==> src/rtl/eth_tx_pkg.sv <==
// Shared constants for the Ethernet TX arbiter: source indices,
// arbiter FSM encoding and the abort-beat signature.
package eth_tx_pkg;

    localparam int N_SRC = 3;

    localparam logic [1:0] SRC_ARP  = 2'd0;
    localparam logic [1:0] SRC_ICMP = 2'd1;
    localparam logic [1:0] SRC_UDP  = 2'd2;

    typedef enum logic [1:0] {
        IDLE  = 2'd0,
        PASS  = 2'd1,
        ABORT = 2'd2,
        DRAIN = 2'd3
    } arb_state_t;

    localparam logic [7:0] ABORT_TKEEP = 8'h01;
    localparam logic       ABORT_TUSER = 1'b1;

endpackage

==> src/rtl/axis_reg_slice.sv <==
// One-deep registered AXI-Stream stage; accepts a new beat whenever
// the held beat is absent or being taken downstream.
module axis_reg_slice #(
    parameter int DATA_W = 64
) (
    input  logic                clk,
    input  logic                rst,
    input  logic [DATA_W-1:0]   s_tdata,
    input  logic [DATA_W/8-1:0] s_tkeep,
    input  logic                s_tvalid,
    input  logic                s_tlast,
    input  logic                s_tuser,
    output logic                s_tready,
    output logic [DATA_W-1:0]   m_tdata,
    output logic [DATA_W/8-1:0] m_tkeep,
    output logic                m_tvalid,
    output logic                m_tlast,
    output logic                m_tuser,
    input  logic                m_tready
);

    assign s_tready = !m_tvalid || m_tready;

    always_ff @(posedge clk) begin
        if (rst) begin
            m_tdata  <= '0;
            m_tkeep  <= '0;
            m_tvalid <= 1'b0;
            m_tlast  <= 1'b0;
            m_tuser  <= 1'b0;
        end else if (s_tready) begin
            m_tvalid <= s_tvalid;
            if (s_tvalid) begin
                m_tdata <= s_tdata;
                m_tkeep <= s_tkeep;
                m_tlast <= s_tlast;
                m_tuser <= s_tuser;
            end
        end
    end

endmodule

==> src/rtl/eth_tx_arbiter.sv <==
// Frame-level arbiter for ARP/ICMP/UDP onto the MAC TX stream,
// with a mid-frame stall watchdog that aborts and drains the owner.
module eth_tx_arbiter
    import eth_tx_pkg::*;
#(
    parameter int DATA_W         = 64,
    parameter int TIMEOUT_CYCLES = 1024
) (
    input  logic                  tx_axis_aclk,
    input  logic                  tx_axis_areset,
    input  logic [3*DATA_W-1:0]   s_axis_tdata,
    input  logic [3*DATA_W/8-1:0] s_axis_tkeep,
    input  logic [2:0]            s_axis_tvalid,
    input  logic [2:0]            s_axis_tlast,
    input  logic [2:0]            s_axis_tuser,
    output logic [2:0]            s_axis_tready,
    output logic [DATA_W-1:0]     mac_tx_axis_tdata,
    output logic [DATA_W/8-1:0]   mac_tx_axis_tkeep,
    output logic                  mac_tx_axis_tvalid,
    output logic                  mac_tx_axis_tlast,
    output logic                  mac_tx_axis_tuser,
    input  logic                  mac_tx_axis_tready,
    output logic [2:0]            grant,
    output logic [15:0]           abort_cnt
);

    localparam int          KEEP_W  = DATA_W / 8;
    localparam logic [15:0] WD_LAST = 16'(TIMEOUT_CYCLES - 1);

    arb_state_t state, state_nxt;
    logic [2:0]  grant_nxt;
    logic [1:0]  rr_last, rr_last_nxt;
    logic [15:0] wd_cnt, wd_cnt_nxt, abort_cnt_nxt;

    logic [DATA_W-1:0] sel_tdata;
    logic [KEEP_W-1:0] sel_tkeep;
    logic              sel_tvalid, sel_tlast, sel_tuser;
    logic [1:0]        sel_idx;

    logic [DATA_W-1:0] sl_tdata;
    logic [KEEP_W-1:0] sl_tkeep;
    logic              sl_tvalid, sl_tlast, sl_tuser, slice_free;
    logic              pass_fire;

    always_comb begin
        sel_tdata  = '0;
        sel_tkeep  = '0;
        sel_tvalid = 1'b0;
        sel_tlast  = 1'b0;
        sel_tuser  = 1'b0;
        sel_idx    = SRC_ARP;
        for (int i = 0; i < N_SRC; i++) begin
            if (grant[i]) begin
                sel_tdata  = s_axis_tdata[i*DATA_W +: DATA_W];
                sel_tkeep  = s_axis_tkeep[i*KEEP_W +: KEEP_W];
                sel_tvalid = s_axis_tvalid[i];
                sel_tlast  = s_axis_tlast[i];
                sel_tuser  = s_axis_tuser[i];
                sel_idx    = 2'(i);
            end
        end
    end

    assign pass_fire = (state == PASS) && sel_tvalid && slice_free;

    assign s_axis_tready = grant &
        {3{((state == PASS) && slice_free) || (state == DRAIN)}};

    // Only PASS forwards source beats; ABORT injects the error terminator.
    always_comb begin
        sl_tvalid = (state == PASS) && sel_tvalid;
        sl_tdata  = sel_tdata;
        sl_tkeep  = sel_tkeep;
        sl_tlast  = sel_tlast;
        sl_tuser  = sel_tuser;
        if (state == ABORT) begin
            sl_tvalid = 1'b1;
            sl_tdata  = '0;
            sl_tkeep  = KEEP_W'(ABORT_TKEEP);
            sl_tlast  = 1'b1;
            sl_tuser  = ABORT_TUSER;
        end
    end

    always_comb begin
        state_nxt     = state;
        grant_nxt     = grant;
        rr_last_nxt   = rr_last;
        wd_cnt_nxt    = wd_cnt;
        abort_cnt_nxt = abort_cnt;
        unique case (state)
            IDLE: begin
                wd_cnt_nxt = '0;
                if (s_axis_tvalid[SRC_ARP])
                    grant_nxt = 3'b001;
                else if (s_axis_tvalid[SRC_ICMP] && s_axis_tvalid[SRC_UDP])
                    grant_nxt = (rr_last == SRC_ICMP) ? 3'b100 : 3'b010;
                else if (s_axis_tvalid[SRC_ICMP])
                    grant_nxt = 3'b010;
                else if (s_axis_tvalid[SRC_UDP])
                    grant_nxt = 3'b100;
                if (|s_axis_tvalid)
                    state_nxt = PASS;
            end
            PASS: begin
                if (pass_fire) begin
                    wd_cnt_nxt = '0;
                    if (sel_tlast) begin
                        grant_nxt = '0;
                        state_nxt = IDLE;
                        if (sel_idx != SRC_ARP)
                            rr_last_nxt = sel_idx;
                    end
                end else if (!sel_tvalid && slice_free) begin
                    // A stalled MAC is not the source's fault: no count then.
                    if (wd_cnt == WD_LAST) begin
                        wd_cnt_nxt = '0;
                        state_nxt  = ABORT;
                    end else begin
                        wd_cnt_nxt = wd_cnt + 16'd1;
                    end
                end
            end
            ABORT: begin
                if (slice_free) begin
                    state_nxt = DRAIN;
                    if (abort_cnt != 16'hFFFF)
                        abort_cnt_nxt = abort_cnt + 16'd1;
                end
            end
            DRAIN: begin
                if (sel_tvalid && sel_tlast) begin
                    grant_nxt = '0;
                    state_nxt = IDLE;
                end
            end
        endcase
    end

    always_ff @(posedge tx_axis_aclk) begin
        if (tx_axis_areset) begin
            state     <= IDLE;
            grant     <= '0;
            rr_last   <= SRC_UDP;
            wd_cnt    <= '0;
            abort_cnt <= '0;
        end else begin
            state     <= state_nxt;
            grant     <= grant_nxt;
            rr_last   <= rr_last_nxt;
            wd_cnt    <= wd_cnt_nxt;
            abort_cnt <= abort_cnt_nxt;
        end
    end

    axis_reg_slice #(
        .DATA_W(DATA_W)
    ) u_slice (
        .clk      (tx_axis_aclk),
        .rst      (tx_axis_areset),
        .s_tdata  (sl_tdata),
        .s_tkeep  (sl_tkeep),
        .s_tvalid (sl_tvalid),
        .s_tlast  (sl_tlast),
        .s_tuser  (sl_tuser),
        .s_tready (slice_free),
        .m_tdata  (mac_tx_axis_tdata),
        .m_tkeep  (mac_tx_axis_tkeep),
        .m_tvalid (mac_tx_axis_tvalid),
        .m_tlast  (mac_tx_axis_tlast),
        .m_tuser  (mac_tx_axis_tuser),
        .m_tready (mac_tx_axis_tready)
    );

endmodule

==> config.mk <==
export PLATFORM = ihp-sg13g2
export DESIGN_NAME = eth_tx_arbiter
export DESIGN_NICKNAME = d
export VERILOG_FILES = /design/src/rtl/eth_tx_pkg.sv /design/src/rtl/axis_reg_slice.sv /design/src/rtl/eth_tx_arbiter.sv
export SDC_FILE = /design/constraint.sdc
export NUM_CORES = 1
export LEC_CHECK = 0
export ABC_AREA = 1
export BUFFER_PORTS_ARGS = -buffer_cell sg13g2_buf_1
export CAP_MARGIN = 30
export CORE_MARGIN = 22
export CORE_UTILIZATION = 51
export DETAILED_ROUTE_END_ITERATION = 7
export MAX_ROUTING_LAYER = Metal4
export PLACE_DENSITY = 0.89
export REMOVE_ABC_BUFFERS = 1
export SLEW_MARGIN = 20
export SYNTH_ARGS = -nofsm -noshare
export SYNTH_HDL_FRONTEND = slang
export SYNTH_HIERARCHICAL = 1
export SYNTH_SLANG_ARGS = --single-unit
==> constraint.sdc <==
create_clock -name tx_axis_aclk -period 2 [get_ports tx_axis_aclk]
set_input_delay 0.1 -clock tx_axis_aclk [delete_from_list [all_inputs] [get_ports tx_axis_aclk]]
set_output_delay 0.1 -clock tx_axis_aclk [all_outputs]
set_load 0.01 [all_outputs]
==> ihp-sg13g2_excerpts/config.mk <==
# From ihp-sg13g2/config.mk (excerpt)
# A value set with ?= is a default, which the design's own settings replace.
export DONT_USE_CELLS += \
sg13g2_lgcp_1 \
sg13g2_sighold \
sg13g2_slgcp_1 \
sg13g2_dfrbp_2
export IO_PLACER_V ?= Metal2
export IO_PLACER_H ?= Metal3
export MIN_ROUTING_LAYER    ?= Metal2
export MAX_ROUTING_LAYER    ?= Metal5
==> ihp-sg13g2_excerpts/tech.lef <==
# From ihp-sg13g2/lef/sg13g2_tech.lef (excerpt)
LAYER Metal2
  TYPE ROUTING ;
  DIRECTION VERTICAL ;
  PITCH 0.48 ;
  WIDTH 0.20 ;
END Metal2
LAYER Metal3
  TYPE ROUTING ;
  DIRECTION HORIZONTAL ;
  PITCH 0.42 ;
  WIDTH 0.20 ;
END Metal3
LAYER Metal4
  TYPE ROUTING ;
  DIRECTION VERTICAL ;
  PITCH 0.48 ;
  WIDTH 0.20 ;
END Metal4
LAYER Metal5
  TYPE ROUTING ;
  DIRECTION HORIZONTAL ;
  PITCH 0.42 ;
  WIDTH 0.20 ;
END Metal5
# From ihp-sg13g2/lef/sg13g2_stdcell.lef (excerpt)
SITE CoreSite
  CLASS CORE ;
  SIZE 0.48 BY 3.78 ;
END CoreSite
==> ihp-sg13g2_excerpts/setRC.tcl <==
# From ihp-sg13g2/setRC.tcl (excerpt)
# Resistance in kohm and capacitance in pF, per um of wire. Final timing uses extracted values instead.
set_layer_rc -layer Metal2 -resistance 2.53519E-03 -capacitance 1.69121E-04
set_layer_rc -layer Metal3 -resistance 1.54329E-03 -capacitance 1.82832E-04
set_layer_rc -layer Metal4 -resistance 6.31424E-04 -capacitance 1.66454E-04
set_layer_rc -layer Metal5 -resistance 6.84051E-04 -capacitance 8.57431E-05
set_wire_rc -signal -resistance 2.07259E-03 -capacitance 1.73072E-04
set_wire_rc -clock -resistance 2.48603E-03 -capacitance 1.44812E-04
==> ihp-sg13g2_excerpts/cells.lib <==
/* Excerpt of the cell library that the flow read, with its values unchanged. It holds, for a
   selection of cell families, the type with the most total area after synthesis (run 1). It also
   covers part of the worst setup path after synthesis (run 1). Delay tables are given for some arcs
   of that path. Everything else is left out. */
/* ihp-sg13g2/lib/sg13g2_stdcell_typ_1p20V_25C.lib */
library (sg13g2_stdcell_typ_1p20V_25C) {
  delay_model : table_lookup;
  capacitive_load_unit (1,pf);
  leakage_power_unit : "1pW";
  time_unit : "1ns";
  voltage_unit : "1V";
  nom_temperature : 25;
  nom_voltage : 1.2;
  operating_conditions (sg13g2_stdcell_typ_1p20V_25C) {
    process : 1;
    temperature : 25;
    voltage : 1.2;
  }
  lu_table_template (TIMING_DELAY_7x7ds1) {
    variable_1 : input_net_transition;
    variable_2 : total_output_net_capacitance;
  }
  cell (sg13g2_a22oi_1) {
    area : 10.8486;
    cell_leakage_power : 138.865;
    pin (Y) {
      direction : "output";
      function : "!((A1*A2)+(B1*B2))";
    }
    pin (A1) {
      direction : "input";
      capacitance : 0.00310361;
    }
    pin (A2) {
      direction : "input";
      capacitance : 0.00309569;
    }
    pin (B1) {
      direction : "input";
      capacitance : 0.00303787;
    }
    pin (B2) {
      direction : "input";
      capacitance : 0.00301539;
    }
  }
  cell (sg13g2_dfrbpq_1) {
    area : 48.9888;
    cell_leakage_power : 510.516;
    pin (Q) {
      direction : "output";
      function : "IQ";
    }
    pin (CLK) {
      direction : "input";
      capacitance : 0.00276968;
    }
    pin (D) {
      direction : "input";
      capacitance : 0.00141962;
    }
    pin (RESET_B) {
      direction : "input";
      capacitance : 0.00508666;
    }
    ff (IQ,IQN) {
      clear : "RESET_B'";
      clocked_on : "CLK";
      next_state : "D";
    }
  }
  cell (sg13g2_nand2_1) {
    area : 7.2576;
    cell_leakage_power : 81.2456;
    pin (Y) {
      direction : "output";
      function : "!(A*B)";
    }
    pin (A) {
      direction : "input";
      capacitance : 0.00288593;
    }
    pin (B) {
      direction : "input";
      capacitance : 0.00297812;
    }
  }
  cell (sg13g2_nand2_2) {
    area : 10.8864;
    pin (Y) {
      direction : "output";
      function : "!(A*B)";
      timing () {
        related_pin : "A";
        timing_sense : negative_unate;
        timing_type : combinational;
        cell_fall (TIMING_DELAY_7x7ds1) {
          index_1 ("0.0186, 0.0966, 0.174, 0.3294, 0.6408, 1.263, 2.5074");
          index_2 ("0.001, 0.0468, 0.078, 0.1296, 0.216, 0.36, 0.6");
          values ( \
            "0.027759, 0.128487, 0.194985, 0.3049, 0.488909, 0.795165, 1.30555", \
            "0.0486642, 0.169885, 0.237191, 0.347275, 0.531201, 0.837848, 1.34838", \
            "0.0604594, 0.205843, 0.277278, 0.388975, 0.572965, 0.879277, 1.39052", \
            "0.0763355, 0.262417, 0.345925, 0.467489, 0.655471, 0.962134, 1.4726", \
            "0.099341, 0.346731, 0.452737, 0.598365, 0.809961, 1.12933, 1.64114", \
            "0.131764, 0.467953, 0.607116, 0.796369, 1.05556, 1.42464, 1.97195", \
            "0.178595, 0.631576, 0.82412, 1.07624, 1.41814, 1.88283, 2.53313" \
          );
        }
      }
    }
    pin (A) {
      direction : "input";
      capacitance : 0.00559162;
    }
    pin (B) {
      direction : "input";
      capacitance : 0.00571313;
    }
  }
  cell (sg13g2_nor2b_1) {
    area : 9.072;
    cell_leakage_power : 130.258;
    pin (Y) {
      direction : "output";
      function : "!(A+!B_N)";
      timing () {
        related_pin : "B_N";
        timing_sense : positive_unate;
        timing_type : combinational;
        cell_rise (TIMING_DELAY_7x7ds1) {
          index_1 ("0.0186, 0.0966, 0.174, 0.3294, 0.6408, 1.263, 2.5074");
          index_2 ("0.001, 0.0234, 0.039, 0.0648, 0.108, 0.18, 0.3");
          values ( \
            "0.0718906, 0.203199, 0.292994, 0.441362, 0.689935, 1.10338, 1.79305", \
            "0.105429, 0.236985, 0.327056, 0.475574, 0.724119, 1.13847, 1.82787", \
            "0.126989, 0.258726, 0.348764, 0.49739, 0.746092, 1.15988, 1.85035", \
            "0.15766, 0.290193, 0.380441, 0.529099, 0.777586, 1.19165, 1.88131", \
            "0.199678, 0.335331, 0.425212, 0.574097, 0.822785, 1.23694, 1.92687", \
            "0.257633, 0.399417, 0.489182, 0.638048, 0.887326, 1.3009, 1.99071", \
            "0.33249, 0.488753, 0.578974, 0.728364, 0.977157, 1.39116, 2.08124" \
          );
        }
      }
    }
    pin (A) {
      direction : "input";
      capacitance : 0.00292348;
    }
    pin (B_N) {
      direction : "input";
      capacitance : 0.00226593;
    }
  }
}
# == Use of the excerpt's cells after synthesis (run 1) ==
# synth_cell_usage
cell,n,total_area_um2
dfrbpq_1,114,5584.7
nand2_1,185,1342.7
a22oi_1,73,791.9
nor2b_1,82,743.9
nand2_2,6,65.3
other types (27),559,4730.1
total,1019,13258.7

# == Worst setup path after synthesis (run 1), arc by arc ==
# OpenSTA, ideal clock, no wires.
# synth_launch
path_type,register to register
launch_clk_at_ns,0.0000
# synth_path_arcs
cell,arc,edge_in_out,input_transition_ns,output_load_pF,cell_delay_ns,t_out_ns
dfrbpq_1,CLK->Q,rise->fall,0.0000,0.0155,0.1807,0.1807
nand2_2,B->Y,fall->rise,0.0560,0.0152,0.0594,0.2402
buf_1,A->X,rise->rise,0.0504,0.0360,0.1643,0.4044
inv_1,A->Y,rise->fall,0.1544,0.0121,0.0949,0.4993
a21oi_2,A1->Y,fall->rise,0.0680,0.0181,0.1110,0.6103
nand4_1,D->Y,rise->fall,0.1014,0.0026,0.1227,0.7330
buf_2,A->X,fall->fall,0.0766,0.0189,0.1125,0.8454
nor3_2,C->Y,fall->rise,0.0431,0.0118,0.1030,0.9484
nand3_1,A->Y,rise->fall,0.1121,0.0111,0.1407,1.0891
nor3_2,C->Y,fall->rise,0.1251,0.0146,0.1399,1.2290
nand2_2,A->Y,rise->fall,0.1392,0.0058,0.0691,1.2981
nand2b_1,B->Y,fall->rise,0.0503,0.0023,0.0409,1.3390
nor2b_1,B_N->Y,rise->rise,0.0304,0.0014,0.0794,1.4184
# synth_capture
arrival_ns,1.4184
required_time_ns,1.8791
setup_slack_ns,0.4606

==> impl_metrics.tcl, run 1 <==
set metrics [dict create \
    status "complete, but fails checks" \
    layout_min_cycle_time_ns 1.77 \
    rows 42 \
    avgSynthCellArea_sq_um 13.0 \
    syn_area_sq_mm 0.0133 \
    internal-power_w 0.00887 \
    postCtsSetupBuffers 0 \
    cts_tree "built" \
    irDropWorstVdd_v 0.0139 \
    dpl.hpwl_microns 30400 \
    synth_cells 1019 \
    ctsHtreeMaxLevel 5 \
    rsz0062_at_grt "false" \
    portBuffers 324 \
    path_class "reg2reg" \
    crit_path_max_fanout 8 \
    hold_viol_final 0 \
    seq_area_sq_mm 0.00558 \
    numCtsBuffers 49 \
    yosysWarnings 4 \
    swShare_pct 31.8 \
    multi_input_area_sq_mm 0.00632 \
    p_leak_nw 566 \
    clock_power_share_pct 25.7 \
    finalNetCount 1768 \
    worst_slew_pin_slew_ns 0.281 \
    initial_core_util_pct 51.9 \
    power_density_mw_per_mm2 718 \
    setup_violations 0 \
    drc 0 \
    final_cell_area_sq_mm 0.0181 \
    clk_latency_ns 0.36 \
    die_h_microns 205 \
    cp.arrival_ns 2.01 \
    clk_path_buf_depth 3 \
    cts.sinks 114 \
    ios 325 \
    setup_tns_ns 0 \
    max_freq_ghz 0.566 \
    coreArea_sq_mm 0.0255 \
    die_area_sq_mm 0.0421 \
    grt_overflow 0 \
    critPathLaunch "grant[2]" \
    drv_fanout 1 \
    grt_pass1_vias 8123 \
    power_frac_comb_pct 39.5 \
    vias 8204 \
    first_iter_violations 486 \
    hold_class "in2reg" \
    drt-wirelength-per-cell_microns 24.2 \
    antenna_found_initial 0 \
    die_w_microns 205 \
    worstPathRequired_ns 2.24 \
    detail-route-antenna-nets 0 \
    period_share_pct 88.3 \
    routed_wl_microns 37600 \
    clk_pin_slew_worst_paths_ns 0.02 \
    power.switching_w 0.00414 \
    ctsRootBufferMaster "buf_8" \
    slew_violations 0 \
    gp_congestion 0.777 \
    n_fill_cell 1271 \
    skew_ns 0.00429 \
    synth_ff_type "dfrbpq_1" \
    syn_to_final_growth_pct 36.6 \
    grt_max_degree 17 \
    violations "max-fanout violations" \
    track_usage_pct 16.0 \
    cp-end-kind "register" \
    slew_headroom_pct 88.8 \
    via_per_inst 5.29 \
    yosys_register_bits 114 \
    fin_util_pct 70.9 \
    drive_above_1_share_pct 4.64 \
    ys_types 32 \
    grt_first_pass_wirelength_microns 56000 \
    drv_cap 0 \
    r2r_start "grant[2]" \
    hp-start "s_axis_tvalid[0]" \
    dpl_cell_area_sq_mm 0.0165 \
    nWellTaps 0 \
    antenna_cells 0 \
    startpoint_type "register" \
    pwr-share-seq_pct 34.8 \
    firstDrtPassIters 4 \
    seq_area_frac_synth_pct 42.1 \
]
==> metrics by stage <==
step | setup slack (ns) | hold WS (ns) | instances | total power, W
floorplan | -2.79 | 0.153 | 1056 | 0.00801
global placement | 0.350 | 0.286 | 1488 | 0.00946
detailed placement | 0.293 | 0.290 | 1488 | 0.00959
CTS | 0.250 | 0.0397 | 1552 | 0.0130
global route | 0.0444 | 0.0555 | 1552 | 0.0138
finish | 0.234 | 0.0575 | 1552 | 0.0130
==> routing by layer <==
metal / global-route usage (%) / vias to the layer above / routed length [microns]
Metal1: - / 4334 / -
Metal2: 28.9 / 3642 / 19500
Metal3: 18.1 / 228 / 16700
Metal4: 0.463 / 0 / 1310
Metal5: - / - / 0
==> power groups by stage <==
stage	Clock (W)	Combinational, W	Sequential (W)
after floorplan	0	0.00328	0.00473
after global placement	0	0.00495	0.00451
after detailed placement	0	0.00505	0.00454
after CTS	0.00336	0.00512	0.00453
after global routing	0.00349	0.00569	0.00459
final	0.00334	0.00514	0.00453
==> cells in the mapped netlist, types with 4 or more instances <==
library cell	instances	area (sq um)
a21oi_1	87	789
nand3_1	86	780
nand4_1	4	43.5
buf_4	6	87.1
nor2b_1	82	744
o21ai_1	17	154
nand2b_1	82	744
nor2_1	50	363
nand2_2	6	65.3
nor3_2	5	81.6
dfrbpq_1	114	5580
buf_2	13	118
nor3_1	13	118
a22oi_1	73	792
xnor2_1	5	72.6
buf_1	53	385
nand2_1	185	1340
inv_1	113	615
==> registers in the layout, indices dropped and copies added, names as in the netlist <==
name / count
grant: 3
state: 2
rr_last: 2
u_slice/m_tkeep: 8
u_slice/m_tlast: 1
wd_cnt: 16
u_slice/m_tvalid: 1
u_slice/m_tdata: 64
abort_cnt: 16
u_slice/m_tuser: 1
==> critical path, cell delays in order, from the launching register on <==
cell      delay (ns)
dfrbpq_1        0.24
nor3_2          0.14
buf_1           0.20
buf_1           0.17
buf_1           0.13
buf_1           0.15
buf_1           0.19
nand2_1         0.09
a21oi_1         0.10
inv_1           0.06
nand3_1         0.06
nand2_1         0.07
nor2b_1         0.06
==> cells in the final DEF, fill, tap and decap left out, types with 3 or more instances in the layout <==
cell type and count:
buf_16 16, nor2_1 50, nor4_1 3, buf_2 4, xnor2_1 5, nor2b_1 82, buf_1 428, buf_8 33
a22oi_1 73, a221oi_1 3, inv_1 127, nand2_2 6, nand3_1 86, dfrbpq_1 114, nand4_1 4, tiehi 114
and3_1 3, a21oi_1 87, nor3_2 5, o21ai_1 17, nand2_1 185, nor3_1 13, nand2b_1 82, a21oi_2 3
==> path summary, 6_finish.rpt <==
check                        endpoint  slack [ns]  cells past startpoint
setup / recovery  u_slice/m_tdata[17]        0.23                     12
hold / removal               grant[0]        0.06                      5
setup reg to reg  u_slice/m_tdata[17]        0.23                     12
hold reg to reg          abort_cnt[6]        0.30                      2
==> area by class of cell <==
class                      instances  share of cell area (%)
tie                              114                    4.57
multi-input combinational        713                    34.9
inverter                         115                    3.54
clock buffer                      49                    8.31
sequential                       114                    30.8
clock inverter                    14                   0.421
timing repair buffer             433                    17.4
==> what timing repair did <==
item | 4_1_cts | 5_1_grt
hold buffers | 1 | 0
resized for setup | 0 | 0
endpoints found under the hold margin | 4 | 0
==> logic make-up after synthesis <==
logic type	share of synthesized area (%)
simple gates	33.2
compound gates	13.8
flops	42.1
other cells	0.109
buf+inv	10.1
xor+xnor	0.547
Power figures use the tool's default switching activity.
==> inputs of run 2 (changes only) <==
==> constraint.sdc (replaced) <==
create_clock -name tx_axis_aclk -period 1.99 [get_ports tx_axis_aclk]
set_input_delay 0.0995 -clock tx_axis_aclk [delete_from_list [all_inputs] [get_ports tx_axis_aclk]]
set_output_delay 0.0995 -clock tx_axis_aclk [all_outputs]
set_load 0.01 [all_outputs]
==> run 2 against run 1 <==
The run still ends with max-fanout violations unresolved. Sequential cell count did not move. Via count down 1.3%. Utilization down 0.18 points. Register-to-register slack got worse by 0.04 ns. Sequential share of layout area rose by 0.080 points. Clock skew is 0.0019 ns higher. Count of clock-buffer cells in the layout did not move. Critical path depth is 1 lower.
==> impl_metrics.tcl, run 2 (synthesis gave the netlist of run 1 again) <==
set metrics [dict create \
    status "complete, but fails checks" \
    violations "max-fanout violations" \
    antenna_cells 0 \
    cp-end-kind "register" \
    dp.cells 1484 \
    track_usage_pct 15.6 \
    dr_wl_metal3_microns 16700 \
    drt-wirelength-per-cell_microns 23.7 \
    finalNetCount 1763 \
    rows 42 \
    ctsHtreeMaxLevel 5 \
    detail-route-antenna-nets 0 \
    worst_slew_pin_slew_ns 0.316 \
    swShare_pct 31.8 \
    first_iter_violations 505 \
    power_frac_comb_pct 39.4 \
    clk_path_buf_depth 3 \
    hold_class "in2reg" \
    layout_min_cycle_time_ns 1.79 \
    grt_overflow 0 \
    clock_power_share_pct 25.7 \
    max_stage_delay_ns 0.27 \
    ios 325 \
    routed_wl_microns 36700 \
    via_per_inst 5.23 \
    cp.arrival_ns 2.04 \
    initial_core_util_pct 51.9 \
    max_freq_ghz 0.558 \
    drv_cap 0 \
    ctsRootBufferMaster "buf_8" \
    vias 8096 \
    path_class "reg2reg" \
    dpl.hpwl_microns 30100 \
    ctsResizeCount 0 \
    reg_top3 "u_slice/m_tdata: 64 flops, abort_cnt: 16 flops, wd_cnt: 16 flops" \
    setup_violations 0 \
    period_share_pct 90.0 \
    slew_violations 0 \
    drv_fanout 1 \
    antenna_found_initial 0 \
    coreArea_sq_mm 0.0255 \
    cts.sinks 114 \
    die_area_sq_mm 0.0421 \
    top_register "u_slice/m_tdata" \
    wl_metal4_microns 1130 \
    fin_ws_ns 0.199 \
    grt_first_pass_wirelength_microns 54600 \
    final_cell_mix "buf_1, nand2_1, inv_1" \
    power.switching_w 0.00415 \
    numCtsBuffers 49 \
    pre_cts_ws_ns 0.286 \
    routedLengthmetal2_microns 18800 \
    worstPathRequired_ns 2.24 \
    firstDrtPassIters 5 \
    rsz0062_at_grt "false" \
    p_leak_nw 576 \
    clk_latency_ns 0.36 \
    die_w_microns 205 \
    internal-power_w 0.00890 \
    drc 0 \
    fin_util_pct 70.8 \
    cts_tree "built" \
    stdcell_count 1547 \
    nWellTaps 0 \
    postCtsSetupBuffers 0 \
    slowest_stage "buf_1" \
    skew_ns 0.00620 \
    die_h_microns 205 \
    irDropWorstVdd_v 0.00871 \
    pwr-share-seq_pct 34.9 \
    layout.cells.most_common "buf_1" \
    grt_max_degree 17 \
    cts_hold_buf 0 \
    clk_pin_slew_worst_paths_ns 0.02 \
    crit_chain "inv_1 > nor2_1 > buf_1 > buf_1 > buf_1 > buf_1 > a21oi_1 > inv_1 > nand3_1 > nand2_1 > nor2b_1" \
    drive_above_1_share_pct 4.59 \
    slew_headroom_pct 87.4 \
    grt_pass1_vias 7939 \
    crit_top_cell "buf_1" \
    hold_viol_final 0 \
    path_buf_inv 6 \
    gp_congestion 0.791 \
    crit_family "buffers and inverters" \
    portBuffers 324 \
    syn_to_final_growth_pct 36.2 \
    power_density_mw_per_mm2 722 \
    largest_register_ffs 64 \
    startpoint_type "register" \
    n_fill_cell 1254 \
    crit_path_max_fanout 8 \
]
run 2: path summary, 6_finish.rpt:
path                    start                  end  slack, ns  cells after the start
max reg2reg          state[1]  u_slice/m_tdata[35]       0.20                     11
max                  state[1]  u_slice/m_tdata[35]       0.20                     11
min          s_axis_tvalid[1]             grant[1]       0.06                      5
min reg2reg      abort_cnt[6]         abort_cnt[6]       0.29                      2
run 2: area by class of cell:
type | instances | area [sq um] | area share (%)
tie cells | 114 | 827 | 4.58
multi-input cells | 713 | 6320 | 35.0
clock inverters | 14 | 76.2 | 0.422
flip-flops and latches | 114 | 5580 | 30.9
clock buffers | 49 | 1500 | 8.33
repair buffers | 428 | 3110 | 17.2
inverters | 115 | 640 | 3.55
run 2: worst reg2reg max path, stage by stage, from the launching register on:
cell      delay, ns
dfrbpq_1       0.25
inv_1          0.09
nor2_1         0.23
buf_1          0.27
buf_1          0.18
buf_1          0.15
buf_1          0.18
a21oi_1        0.06
inv_1          0.05
nand3_1        0.12
nand2_1        0.07
nor2b_1        0.04
run 2: power by group through the flow:
| stage | Sequential (W) | Clock, W | Combinational (W) |
|---|---|---|---|
| after global placement | 0.00454 | 0 | 0.00495 |
| final | 0.00455 | 0.00335 | 0.00514 |
| after detailed placement | 0.00457 | 0 | 0.00506 |
| after global routing | 0.00462 | 0.00351 | 0.00569 |
| after floorplan | 0.00475 | 0 | 0.00330 |
| after CTS | 0.00456 | 0.00338 | 0.00513 |
run 2: per-layer routing:
metal / part of all wire, % / GRT usage [%] / vias up
Metal3: 46 / 18.2 / 225
Metal5: 0 / - / -
Metal4: 3.1 / 0.232 / 0
Metal2: 51 / 27.8 / 3546
Metal1: - / - / 4325
run 2: stage by stage:
step | total power, W | hold WS (ns) | TNS, ns | area, sq um
floorplan | 0.00805 | 0.152 | -248.12 | 13400
global placement | 0.00948 | 0.280 | 0 | 16500
detailed placement | 0.00963 | 0.291 | 0 | 16500
CTS | 0.0131 | 0.0408 | 0 | 18100
global route | 0.0138 | 0.0597 | 0 | 18100
finish | 0.0130 | 0.0571 | 0 | 18100
==> inputs of run 3 (changes only) <==
--- a/config.mk
+++ b/config.mk
@@ -9,13 +9,12 @@
 export BUFFER_PORTS_ARGS = -buffer_cell sg13g2_buf_1
 export CAP_MARGIN = 30
 export CORE_MARGIN = 22
-export CORE_UTILIZATION = 51
+export CORE_UTILIZATION = 49
 export DETAILED_ROUTE_END_ITERATION = 7
 export MAX_ROUTING_LAYER = Metal4
-export PLACE_DENSITY = 0.89
+export PLACE_DENSITY = 0.88
 export REMOVE_ABC_BUFFERS = 1
 export SLEW_MARGIN = 20
 export SYNTH_ARGS = -nofsm -noshare
 export SYNTH_HDL_FRONTEND = slang
-export SYNTH_HIERARCHICAL = 1
 export SYNTH_SLANG_ARGS = --single-unit
==> constraint.sdc (replaced) <==
create_clock -name tx_axis_aclk -period 1.99 [get_ports tx_axis_aclk]
set_input_delay 0.597 -clock tx_axis_aclk [delete_from_list [all_inputs] [get_ports tx_axis_aclk]]
set_output_delay 0.597 -clock tx_axis_aclk [all_outputs]
set_load 0.01 [all_outputs]
==> run 3 against run 2 <==
Combinational power decreased by 73%. Synthesized cell count down 23%. Count of clock-buffer cells in the layout unchanged. Highest routed layer unchanged. Critical path depth is 5 lower. Global-route usage increased by 0.85 points. The flow still finishes with violations (max-fanout violations). Sequential share of layout area rose by 2.6 points. Sequential cell count stayed put.
==> impl_metrics.tcl, run 3 <==
set metrics [dict create \
    initial_core_util_pct 50.5 \
    drc 0 \
    hold_class "reg2reg" \
    firstDrtPassIters 5 \
    clk_latency_ns 0.36 \
    startpoint_type "register" \
    final_cell_mix "buf_1, nand2_1, dfrbpq_1, tiehi, a21oi_1" \
    status "complete, but fails checks" \
    violations "max-fanout violations" \
    slew_violations 0 \
    dpl.hpwl_microns 29900 \
    worst_slew_pin_slew_ns 0.248 \
    grt_overflow 0 \
    die_w_microns 199 \
    gp_congestion 0.781 \
    ctsRootBufferMaster "buf_8" \
    path_class "reg2out" \
    fin_util_pct 71.1 \
    track_usage_pct 16.5 \
    first_iter_violations 441 \
    antenna_cells 0 \
    drv_fanout 1 \
    reg_top3 "u_slice.m_tdata: 64 flops, abort_cnt: 16 flops, wd_cnt: 16 flops" \
    grt_max_degree 17 \
    setup_violations 0 \
    yosys_register_bits 114 \
    syn_to_final_growth_pct 40.8 \
    vias 7473 \
    portBuffers 324 \
    yosysMostFrequentCell "nand2_1" \
    cts_hold_buf 0 \
    seq_area_frac_synth_pct 47.2 \
    top_register "u_slice.m_tdata" \
    cp.arrival_ns 1.22 \
    nWellTaps 0 \
    yosysWarnings 1 \
    netlist.area_leader.share_pct 47.2 \
    ios 325 \
    ctsHtreeMaxLevel 5 \
    syn_area_sq_mm 0.0118 \
    cp-end-kind "output port" \
    synth_top_area_cell "dfrbpq_1" \
    clk_path_buf_depth 3 \
    worstPathRequired_ns 1.39 \
    drive_above_1_share_pct 7.40 \
    avgSynthCellArea_sq_um 15.2 \
    stdcell_count 1311 \
    yosys-top-cells-count "nand2_1, dfrbpq_1, a21oi_1, a22oi_1, a21o_1" \
    cts.sinks 114 \
    finalNetCount 1527 \
    rows 40 \
    clk_pin_slew_worst_paths_ns 0.03 \
    drv_cap 0 \
    cts_tree "built" \
    synth_ff_type "dfrbpq_1" \
    p_leak_nw 521 \
    synth_area_leaders "dfrbpq_1, nand2_1, a21o_1" \
    antenna_found_initial 0 \
    crit_path_max_fanout 6 \
    detail-route-antenna-nets 0 \
    layout_min_cycle_time_ns 1.82 \
    grt_first_pass_wirelength_microns 53600 \
    skew_ns 0.00884 \
    numCtsBuffers 49 \
    rsz0062_at_grt "false" \
    die_area_sq_mm 0.0398 \
    layout.cells.most_common "buf_1" \
    drt-wirelength-per-cell_microns 27.9 \
    dp.cells 1248 \
    coreArea_sq_mm 0.0234 \
    ys_types 31 \
    max_freq_ghz 0.551 \
    slew_headroom_pct 90.1 \
    ctsResizeCount 0 \
    synth_cells 780 \
    irDropWorstVdd_v 0.00793 \
    grt_pass1_vias 7346 \
    postCtsSetupBuffers 0 \
    period_share_pct 91.3 \
    die_h_microns 199 \
    power_density_mw_per_mm2 485 \
    largest_register_ffs 64 \
    routed_wl_microns 36500 \
    hold_viol_final 0 \
    via_per_inst 5.70 \
]
## run 3: cell types whose count changed after synthesis, sizes merged, moves of 3 or more
cell,delta
and2,+4
xor2,+5
nor3,-3
a21o,+72
o21ai,-5
nor2b,-66
nor2,-17
buf,-18
nand3,-64
a21oi,+11
nand2b,-76
inv,-83
## run 3: area by class of cell
| type | instances | area (sq um) |
|---|---|---|
| Sequential cell | 114 | 5580 |
| Clock inverter | 14 | 76.2 |
| Clock buffer | 49 | 1500 |
| Fill cell | 1106 | 6790 |
| Timing Repair Buffer | 412 | 3020 |
| Tie cell | 114 | 827 |
| Inverter | 32 | 185 |
| Multi-Input combinational cell | 576 | 5460 |
## run 3: worst paths after layout
check                        endpoint                start  depth (start not counted)  slack [ns]
hold reg to reg   u_slice.m_tdata[24]  u_slice.m_tdata[24]                          2        0.30
setup / recovery     s_axis_tready[1]             state[0]                          6        0.17
hold / removal    u_slice.m_tdata[24]  u_slice.m_tdata[24]                          2        0.30
setup reg to reg        abort_cnt[12]         abort_cnt[0]                         10        0.28
## run 3: layer usage
metal	track usage [%]	wire, microns
Metal5	-	0
Metal4	0.259	1950
Metal3	17.8	15700
Metal2	31.0	18900
## run 3: critical path: stages (launching register included)
cell      delay (ns)
dfrbpq_1        0.25
inv_2           0.07
nor2_2          0.12
nor2b_2         0.17
nor2_1          0.08
nor2_1          0.06
buf_1           0.10
## run 3: metrics by stage
stage	setup TNS [ns]	hold slack (ns)	area (sq um)	total power (W)	setup WS (ns)
CTS	0	0.301	16700	0.00807	0.172
detailed placement	0	0.293	15100	0.00471	0.153
global route	0	0.312	16700	0.00837	0.102
finish	0	0.300	16700	0.00808	0.174
floorplan	-190.92	0.276	12100	0.00411	-2.06
global placement	0	0.287	15100	0.00469	0.217
## run 3: power by group
part	switching [W]	total, W	internal, W
logic	0.000937	0.00139	0.000452
registers	0.0000725	0.00334	0.00327
clock network	0.000949	0.00335	0.00240
## run 3: kinds of logic (layout without fill, tap and decap cells)
logic type / count (synthesis) / in the layout / share of synthesized area [%]
xor gates and xnor gates: 12 / 12 / 1.47
AOI/OAI and AO/OA: 263 / 263 / 24.1
other: 1 / 114 / 0.0614
and+or+nand+nor: 301 / 301 / 20.5
DFF: 114 / 114 / 47.2
buffers and inverters: 89 / 507 / 6.60
